[config.mk]
export PLATFORM = asap7
export DESIGN_NAME = param_lifo_stack
export DESIGN_NICKNAME = d
export VERILOG_FILES = /design/src/rtl/lifo_stack_pkg.sv /design/src/rtl/lifo_stack_mem.sv /design/src/rtl/param_lifo_stack.sv
export SDC_FILE = /design/constraint.sdc
export NUM_CORES = 1
export LEC_CHECK = 0
export BUFFER_PORTS_ARGS = -buffer_cell BUFx3_ASAP7_75t_R
export CAP_MARGIN = 20
export CORE_MARGIN = 1
export CORE_UTILIZATION = 63
export CORNER = WC
export CTS_CLUSTER_SIZE = 20
export DETAILED_ROUTE_END_ITERATION = 16
export GPL_TIMING_DRIVEN = 0
export PLACE_DENSITY = 0.84
export SLEW_MARGIN = 20
export SYNTH_ARGS = -nofsm -noshare
export SYNTH_HDL_FRONTEND = slang
export SYNTH_SLANG_ARGS = --single-unit
[constraint.sdc]
# times in ps, capacitances in fF
create_clock -name clk -period 760 [get_ports clk]
set_clock_uncertainty 10 [all_clocks]
set_input_delay 152 -clock clk [delete_from_list [all_inputs] [get_ports clk]]
set_output_delay 152 -clock clk [all_outputs]
set_load 10 [all_outputs]
[src/rtl/lifo_stack_pkg.sv]
// rtl/lifo_stack_pkg.sv - shared defaults, operation encoding and decode for the LIFO stack
package lifo_stack_pkg;

  localparam int DATA_W_DEF = 8;
  localparam int DEPTH_DEF  = 64;

  typedef enum logic [1:0] {
    OP_NONE,
    OP_PUSH,
    OP_POP,
    OP_REPLACE
  } stack_op_e;

  // Push+pop on an empty stack degrades to a plain push; illegal ops become OP_NONE.
  function automatic stack_op_e decode_op(input logic push, input logic pop,
                                          input logic empty, input logic full);
    if (push && pop) return empty ? OP_PUSH : OP_REPLACE;
    if (push)        return full ? OP_NONE : OP_PUSH;
    if (pop)         return empty ? OP_NONE : OP_POP;
    return OP_NONE;
  endfunction

endpackage

[src/rtl/lifo_stack_mem.sv]
// rtl/lifo_stack_mem.sv - single write port storage with asynchronous read, no reset
module lifo_stack_mem
  import lifo_stack_pkg::*;
#(
  parameter int DATA_W = DATA_W_DEF,
  parameter int DEPTH  = DEPTH_DEF,
  parameter int AW     = $clog2(DEPTH)
) (
  input  logic              clk,
  input  logic              we,
  input  logic [AW-1:0]     waddr,
  input  logic [DATA_W-1:0] wdata,
  input  logic [AW-1:0]     raddr,
  output logic [DATA_W-1:0] rdata
);

  // Left unreset so synthesis can map it onto distributed RAM.
  logic [DATA_W-1:0] mem [DEPTH];

  always_ff @(posedge clk) begin
    if (we) mem[waddr] <= wdata;
  end

  assign rdata = mem[raddr];

endmodule

[src/rtl/param_lifo_stack.sv]
// rtl/param_lifo_stack.sv - parametrised LIFO stack; LIFO_STACK_ERR_EN adds sticky overflow/underflow flags
module param_lifo_stack
  import lifo_stack_pkg::*;
#(
  parameter int DATA_W = DATA_W_DEF,
  parameter int DEPTH  = DEPTH_DEF,
  parameter int CNT_W  = $clog2(DEPTH + 1)
) (
  input  logic              clk,
  input  logic              rst,
  input  logic              push,
  input  logic              pop,
  input  logic [DATA_W-1:0] din,
  output logic [DATA_W-1:0] dout,
  output logic              dout_valid,
  output logic [DATA_W-1:0] top,
  output logic [CNT_W-1:0]  count,
  output logic              empty,
  output logic              full
`ifdef LIFO_STACK_ERR_EN
  ,
  input  logic              err_clr,
  output logic              err_ovf,
  output logic              err_udf
`endif
);

  localparam int AW = $clog2(DEPTH);

  stack_op_e         op;
  logic [AW-1:0]     top_addr;
  logic [AW-1:0]     wr_addr;
  logic              wr_en;
  logic [DATA_W-1:0] rd_data;

  assign empty = (count == '0);
  assign full  = (count == CNT_W'(DEPTH));
  assign op    = decode_op(push, pop, empty, full);

  // count is the next free slot; the top entry sits one below it.
  assign top_addr = AW'(count - CNT_W'(1));
  assign wr_addr  = (op == OP_PUSH) ? AW'(count) : top_addr;
  assign wr_en    = (op == OP_PUSH) || (op == OP_REPLACE);
  assign top      = empty ? '0 : rd_data;

  lifo_stack_mem #(
    .DATA_W (DATA_W),
    .DEPTH  (DEPTH),
    .AW     (AW)
  ) u_mem (
    .clk   (clk),
    .we    (wr_en),
    .waddr (wr_addr),
    .wdata (din),
    .raddr (top_addr),
    .rdata (rd_data)
  );

  always_ff @(posedge clk or posedge rst) begin
    if (rst) begin
      count      <= '0;
      dout       <= '0;
      dout_valid <= 1'b0;
    end else begin
      dout_valid <= 1'b0;
      case (op)
        OP_PUSH: count <= count + CNT_W'(1);
        OP_POP: begin
          count      <= count - CNT_W'(1);
          dout       <= rd_data;
          dout_valid <= 1'b1;
        end
        OP_REPLACE: begin
          dout       <= rd_data;
          dout_valid <= 1'b1;
        end
        default: ;
      endcase
    end
  end

`ifdef LIFO_STACK_ERR_EN
  // A new violation in the same cycle as err_clr keeps its flag set.
  always_ff @(posedge clk or posedge rst) begin
    if (rst) begin
      err_ovf <= 1'b0;
      err_udf <= 1'b0;
    end else begin
      if (push && !pop && full)       err_ovf <= 1'b1;
      else if (err_clr)               err_ovf <= 1'b0;
      if (pop && !push && empty)      err_udf <= 1'b1;
      else if (err_clr)               err_udf <= 1'b0;
    end
  end
`endif

endmodule
======== Word-level counts from Yosys, hierarchy flattened ========
Memories as Yosys holds them, arrays and structs flattened.
Index checks and enable logic that the tools add are counted.
operators by class
  add/subtract/negate cells ............... 2
  reductions and logical operators ........ 5
  equality and inequality tests ........... 4
  multiplexer cells ....................... 21
operator list
  cell                 count
  $mux 2               8
  $pmux 7 s2           1
  $mux 1               10
  $mux 8               1
  $add 7x1->7 const B  1
  $eq 7x7->1 const B   1
  $logic_not 7->1      1
  $sub 7x1->7 const B  1
  $mux 6               1
  $eq 2x2->1 const B   2
  $eq 2x1->1 const B   1
  $reduce_bool 2->1    1
  $reduce_or 2->1      1
  $logic_and 1x1->1    1
  $logic_or 1x1->1     1
storage, ports and cells
  logic and storage cells ................. 36
  output and inout bits ................... 26
  memories kept ........................... 1
  bits in registers ....................... 16
  memory bits (writable) .................. 512
memory list
  name       words  width  read ports  clocked after Yosys merged registers in  write ports  RTL line              text
  u_mem.mem  64     8      1           0                                        1            lifo_stack_mem.sv:18  logic [DATA_W-1:0] mem [DEPTH];

======== Longest topological paths before layout ========
Gate-level depths: netlist (run 1).
  word-level depth ........................ 12
  mapped depth ............................ 11

======== Hierarchy ========
From an unflattened synthesis (run 1), not the netlist that was laid out.
unflattened totals
  cells, all modules ...................... 2881
  area, all modules ....................... 362.051 µm²
modules (own cells, without submodules)
  module            times used  cells each  area each (µm²)
  lifo_stack_mem    1           2753        344.919
  param_lifo_stack  1           128         17.132

======== Worst setup path before layout (run 1) ========
Ideal clock, no wire load.
  kind .................................... register -> output
  start ................................... reg count[3]
  end ..................................... out top[3]
  buffers on the path ..................... 1
  path slack .............................. 5.8 ps
  stages on the path, launching flop included .. 8
  arrival time ............................ 592.2 ps
  path through ............................ DFFASRHQNx1 > INVx1 > XNOR2x2 > BUFx2 > AO21x1 > OA33x2 > NAND2x1 > AND4x1
between the ends
  word-level cells in the longest chain between the ends .. 3
RTL lines
  item                      RTL line                text
  start: declaration        param_lifo_stack.sv:17  output logic [CNT_W-1:0] count,
  start signal: assignment  param_lifo_stack.sv:67  OP_PUSH: count <= count + CNT_W'(1);
  start signal: assignment  param_lifo_stack.sv:69  count <= count - CNT_W'(1);
  $sub 7x1->7               -
  $mem_v2 64x8              -
  $mux 8 (*)                param_lifo_stack.sv:44  assign top = empty ? '0 : rd_data;
  end: declaration          param_lifo_stack.sv:16  output logic [DATA_W-1:0] top,
Every way passes the cells marked *; elsewhere a longest branch is shown, timed or not.

======== Worst setup path after layout (run 1) ========
  start ................................... reg count[0]
  end ..................................... out top[1]
Same word-level chain as after synthesis.

==> flow_metrics.env, run 1 <==
export IMPL_cap_violations=0
export IMPL_cts_sinks=528
export IMPL_clock_root_buffer="BUFx8"
export IMPL_rows=88
export IMPL_drive_gt1_frac=0.430
export IMPL_drc=0
export IMPL_fin_nets=2729
export IMPL_p_total_mw=3.50
export IMPL_cts_tree="built"
export IMPL_hold_buffers=0
export IMPL_gp_congestion=0.696
export IMPL_report_final_slew_viol_count=0
export IMPL_dpl_hpwl_um=7850
export IMPL_viasPerCell=9.55
export IMPL_min_period_over_period=1.23
export IMPL_path_class="flip-flop to output port"
export IMPL_cts_made_buffers=31
export IMPL_irDropWorstVdd_uv=3130
export IMPL_utilization=0.682
export IMPL_grt_start_max_net_pins=22
export IMPL_start_kind="flip-flop"
export IMPL_global_route_overflow_total=0
export IMPL_p_switching_mw=1.27
export IMPL_synth_seq_area_share=0.429
export IMPL_portBuffers=29
export IMPL_layout_common_cells="DFFHQNx1, NAND2x1, OA21x2"
export IMPL_worst_pin_slew_ps=189
export IMPL_grt_usage=0.196
export IMPL_switching_share=0.364
export IMPL_synth_top_flop_cell="DFFHQNx1"
export IMPL_cp_arrival_ps=771
export IMPL_pwr_share_comb=0.489
export IMPL_clock_path_buffers=3
export IMPL_fin_tns_setup_ps=-1396
export IMPL_synth_cell_types=48
export IMPL_seqPwrFrac=0.380
export IMPL_dieWidth_um=26.0
export IMPL_power_leakage_nw=4950
export IMPL_initial_core_util=0.638
export IMPL_grt_pass1_vias=23805
export IMPL_rsz0062_at_grt="yes"
export IMPL_dr_total_vias=27729
export IMPL_drt_iter0_markers=838
export IMPL_grt_pass1_wl_um=15600
export IMPL_clk_pin_slew_ps=26
export IMPL_finalHoldViolations=0
export IMPL_crit_path_end_kind="output port"
export IMPL_die_area_um2=675
export IMPL_setup_viol=20
export IMPL_async_flop_share=0.0303
export IMPL_intPower_mw=2.22
export IMPL_wl_um=11300
export IMPL_violations="setup timing"
export IMPL_ys_warn_count=1
export IMPL_p_per_area_nw_per_um2=9010
export IMPL_hold_path_class="input port to asynchronous set/reset pin"
export IMPL_antenna_cells=0
export IMPL_ant_nets=0
export IMPL_final_common_cell="DFFHQNx1"
export IMPL_status="finished with violations"
export IMPL_cp_required_ps=598
export IMPL_clkPwrFrac=0.131
export IMPL_core_um2=568
export IMPL_hold_ws_ps=27.1
export IMPL_htree_levels=1
export IMPL_area_growth_pct=7.01
export IMPL_ios=38
export IMPL_postSynthRegisterBits=528
export IMPL_fmax_mhz=1070
export IMPL_die_h_um=26.0
export IMPL_drt_pass1_iter_count=4
export IMPL_min_period_ps=933
export IMPL_clkLatencyLatePin_ps=153
export IMPL_synthesis_area_um2=362
export IMPL_synth_area_per_cell_um2=0.138
export IMPL_synthCells=2621
export IMPL_crit_fanout=7
export IMPL_max_slew_margin_rel=0.409
export IMPL_setup_ws_ps=-173
export IMPL_wire_per_inst_um=3.89
export IMPL_nFillCells=2716
==> through the flow <==
step	worst slack [ps]	instances	instance area, um2
global placement	-108	2841	371
detailed placement	-107	2843	371
floorplan	5.77	2636	363
global route	-175	2903	388
finish	-173	2903	388
CTS	-152	2901	387
==> kinds of logic (layout without fill, tap and decap cells) <==
logic type,count (synthesis),after routing,share of synthesized area
AOI/OAI and AO/OA,962,962,0.296
xor gates and xnor gates,15,15,0.00664
buffers and inverters,297,388,0.0669
DFF,528,528,0.429
other,1,16,0.000121
and+or+nand+nor,818,818,0.202
==> final timing paths <==
path,slack (ps),cells after the start,start,endpoint
min in group clk,65,2,din[0],u_mem.mem[31][0]
setup reg to reg,-10,12,count[0],u_mem.mem[22][6]
setup / recovery,-173,11,count[0],top[1]
max in group asynchronous,666,2,rst,dout[7]
hold reg to reg,66,1,u_mem.mem[25][5],u_mem.mem[25][5]
hold / removal,27,2,rst,dout[4]
==> metal layers <==
layer / part of all wire / global-route usage / wire length (um)
M7: 0.0025 / 0.00440 / 28
M3: 0.48 / 0.402 / 5400
M2: 0.29 / 0.414 / 3260
M6: 0.0021 / 0.000463 / 24
M4: 0.18 / 0.0792 / 2070
M5: 0.046 / 0.0572 / 514
==> sequential cells by signal, indices dropped and copies added, names as in the netlist <==
signal      cells
dout            8
count           7
dout_valid      1
u_mem.mem     512
==> power by group through the flow <==
stage	combinational (mW)	sequential, mW	clock, mW
after CTS	1.65	1.32	0.450
after global placement	1.55	1.34	0
after global routing	1.72	1.34	0.469
final	1.71	1.33	0.458
after detailed placement	1.56	1.34	0
after floorplan	1.25	1.32	0
==> layout make-up <==
type	instances	area [um2]	share of cell area
flip-flops and latches	528	155	0.401
plain buffers	272	26.4	0.0680
tie cells	16	0.700	0.00180
inverters	25	1.18	0.00305
clock buffers	42	10.8	0.0278
well taps	176	5.13	0.0132
clock inverters	1	0.408	0.00105
multi-input cells	1795	183	0.472
repair buffers	48	4.83	0.0124
==> cell usage after synthesis (11+ instances only) <==
library cell,instances,share of area
OA22x2,23,0.0093
DFFHQNx1,512,0.41
OA222x2,37,0.018
AO211x2,11,0.0071
BUFx3,65,0.016
OR2x2,13,0.0031
XNOR2x2,14,0.0062
NAND2x1,492,0.12
BUFx4f,24,0.0077
AND3x1,22,0.0053
INVx1,23,0.0028
OA33x2,17,0.0068
OA31x2,12,0.0072
BUFx2,167,0.034
OR3x1,67,0.016
AND2x2,135,0.033
BUFx6f,15,0.0060
OA21x2,488,0.14
AO21x1,240,0.058
OR4x1,15,0.0042
OA211x2,15,0.0048
AND4x1,13,0.0037
AOI211x1,28,0.014
AO222x2,15,0.0072
NOR2x1,45,0.011
DFFASRHQNx1,16,0.017
AO32x1,39,0.013
==> worst max-delay path, cell delays in order, from the launching register on <==
cell,delay [ps]
DFFASRHQNx1,119
BUFx3,45
AND3x1,40
BUFx6f,32
XNOR2x2,76
BUFx2,57
AO21x1,40
OA33x2,64
AOI22x1,35
AND2x2,38
AND2x2,30
BUFx6f,34
==> timing repair <==
action | 4_1_cts | 5_1_grt
gates cloned | 0 | 1
endpoints found under the setup margin | 10 | 8
setup buffers | 15 | 1
resized for setup | 148 | 19
pin swaps | 8 | 7
Power figures use the tool's default switching activity.
==> run 2, diff against run 1 <==
==> constraint.sdc (replaced) <==
# times in ps, capacitances in fF
create_clock -name clk -period 760 [get_ports clk]
set_clock_uncertainty 10 [all_clocks]
set_input_delay 38 -clock clk [delete_from_list [all_inputs] [get_ports clk]]
set_output_delay 38 -clock clk [all_outputs]
set_load 10 [all_outputs]
==> flow_metrics.env, run 2 (synthesized netlist as in run 1, its figures left out) <==
export IMPL_status="finished with violations"
export IMPL_violations="setup timing"
export IMPL_grt_pass1_vias=23885
export IMPL_setup_ws_ps=-59.2
export IMPL_wire_per_inst_um=3.90
export IMPL_pre_cts_slack_ps=6.85
export IMPL_r2r_cells=12
export IMPL_cts_made_buffers=31
export IMPL_clk_pin_slew_ps=26
export IMPL_gp_congestion=0.696
export IMPL_switching_share=0.364
export IMPL_p_switching_mw=1.27
export IMPL_finalHoldViolations=0
export IMPL_die_h_um=26.0
export IMPL_dpl_instance_area_um2=371
export IMPL_path_class="flip-flop to output port"
export IMPL_power_leakage_nw=4970
export IMPL_utilization=0.685
export IMPL_core_um2=568
export IMPL_portBuffers=29
export IMPL_p_per_area_nw_per_um2=8980
export IMPL_viasPerCell=9.56
export IMPL_max_slew_margin_rel=0.418
export IMPL_min_from="pop"
export IMPL_initial_core_util=0.638
export IMPL_finalNonFillerCells=2925
export IMPL_clock_path_buffers=3
export IMPL_wl_m4_um=2100
export IMPL_final_common_cell="DFFHQNx1"
export IMPL_p_total_mw=3.50
export IMPL_largest_register="u_mem.mem"
export IMPL_hold_ws_ps=6.93
export IMPL_hold_path_class="input port to flip-flop"
export IMPL_report_final_slew_viol_count=0
export IMPL_dr_total_vias=27974
export IMPL_min_period_over_period=1.08
export IMPL_drt_pass1_iter_count=5
export IMPL_min_period_ps=819
export IMPL_global_route_overflow_total=0
export IMPL_ant_nets=0
export IMPL_die_area_um2=675
export IMPL_rows=88
export IMPL_pwr_share_comb=0.490
export IMPL_fin_tns_setup_ps=-471
export IMPL_place_inst=2843
export IMPL_worst_r2r_setup_slack_ps=-11
export IMPL_layout_common_cells="DFFHQNx1, NAND2x1, OA21x2"
export IMPL_largest_reg_flops=512
export IMPL_r2r_end="u_mem.mem[22][6]"
export IMPL_start_kind="flip-flop"
export IMPL_min_path_cells=5
export IMPL_reg2reg_from="count[0]"
export IMPL_setup_viol=17
export IMPL_crit_path_end_kind="output port"
export IMPL_rsz0062_at_grt="yes"
export IMPL_cts_sinks=528
export IMPL_clock_root_buffer="BUFx8"
export IMPL_irDropWorstVdd_uv=3150
export IMPL_cts_tree="built"
export IMPL_design_area_um2=389
export IMPL_drive_gt1_frac=0.434
export IMPL_clkPwrFrac=0.131
export IMPL_dieWidth_um=26.0
export IMPL_intPower_mw=2.22
export IMPL_cp_arrival_ps=771
export IMPL_fin_nets=2751
export IMPL_worst_pin_slew_ps=186
export IMPL_drt_iter0_markers=916
export IMPL_antenna_cells=0
export IMPL_cp_required_ps=712
export IMPL_dpl_hpwl_um=7850
export IMPL_nFillCells=2699
export IMPL_m2_length_um=3300
export IMPL_grt_usage=0.198
export IMPL_drc=0
export IMPL_wl_um=11400
export IMPL_seqPwrFrac=0.379
export IMPL_grt_pass1_wl_um=15800
export IMPL_cap_violations=0
export IMPL_grt_start_max_net_pins=22
export IMPL_hold_end="dout[0]"
export IMPL_area_growth_pct=7.45
export IMPL_wl_m3_um=5410
export IMPL_clkLatencyLatePin_ps=154
export IMPL_htree_levels=1
export IMPL_ios=38
export IMPL_fmax_mhz=1220
export IMPL_crit_path_start="count[0]"
export IMPL_crit_fanout=10
export IMPL_reg_largest_list="u_mem.mem (512), dout (8), count (7)"
[run 2: worst max-delay path by stage]
stage / endpoint / slack, ps / cells after the start
global route: top[7] / -61 / 11
detailed placement: top[5] / 7 / 11
finish: top[5] / -59 / 10
CTS: top[2] / -38 / 11
global placement: top[5] / 6 / 11
floorplan: top[3] / 120 / 7
[run 2: area by class of cell]
cell class / instances / area (um2) / share of cell area
clock buffers: 42 / 10.8 / 0.0277
clock inverters: 1 / 0.408 / 0.00105
repair buffers: 70 / 6.43 / 0.0165
tie cells: 16 / 0.700 / 0.00180
inverters: 25 / 1.18 / 0.00303
well taps: 176 / 5.13 / 0.0132
flip-flops and latches: 528 / 155 / 0.399
plain buffers: 272 / 26.4 / 0.0678
multi-input cells: 1795 / 183 / 0.470
[run 2: power groups by stage]
| stage | Combinational (mW) | Clock [mW] | Sequential (mW) |
|---|---|---|---|
| 2_1_floorplan | 1.25 | 0 | 1.32 |
| 3_3_place_gp | 1.55 | 0 | 1.34 |
| 3_5_place_dp | 1.56 | 0 | 1.34 |
| 4_1_cts | 1.65 | 0.450 | 1.32 |
| 5_1_grt | 1.72 | 0.469 | 1.34 |
| 6_report | 1.71 | 0.458 | 1.33 |
[run 2: repair_timing]
| action | CTS | global route |
|---|---|---|
| setup buffers | 15 | 1 |
| pin swaps | 8 | 7 |
| gates resized for setup | 148 | 19 |
| cloned | 0 | 1 |
| endpoints found under the setup margin | 8 | 8 |
| endpoints found under the hold margin | 51 | 0 |
| hold buffers | 22 | 0 |
[run 2: layer usage]
| layer | track usage | share of wire |
|---|---|---|
| M7 | 0.00440 | 0.0031 |
| M6 | 0.000463 | 0.0025 |
| M5 | 0.0590 | 0.048 |
| M4 | 0.0812 | 0.18 |
| M3 | 0.403 | 0.47 |
| M2 | 0.420 | 0.29 |
[run 2: worst max-delay path, stage by stage (launching register included)]
cell and delay, ps:
DFFASRHQNx1 125, BUFx6f 52, BUFx12f 32, AOI21x1 53
BUFx5 73, AO21x1 40, AOI211x1 48, OA33x2 80
AND2x2 42, AND2x2 33, BUFx6f 35
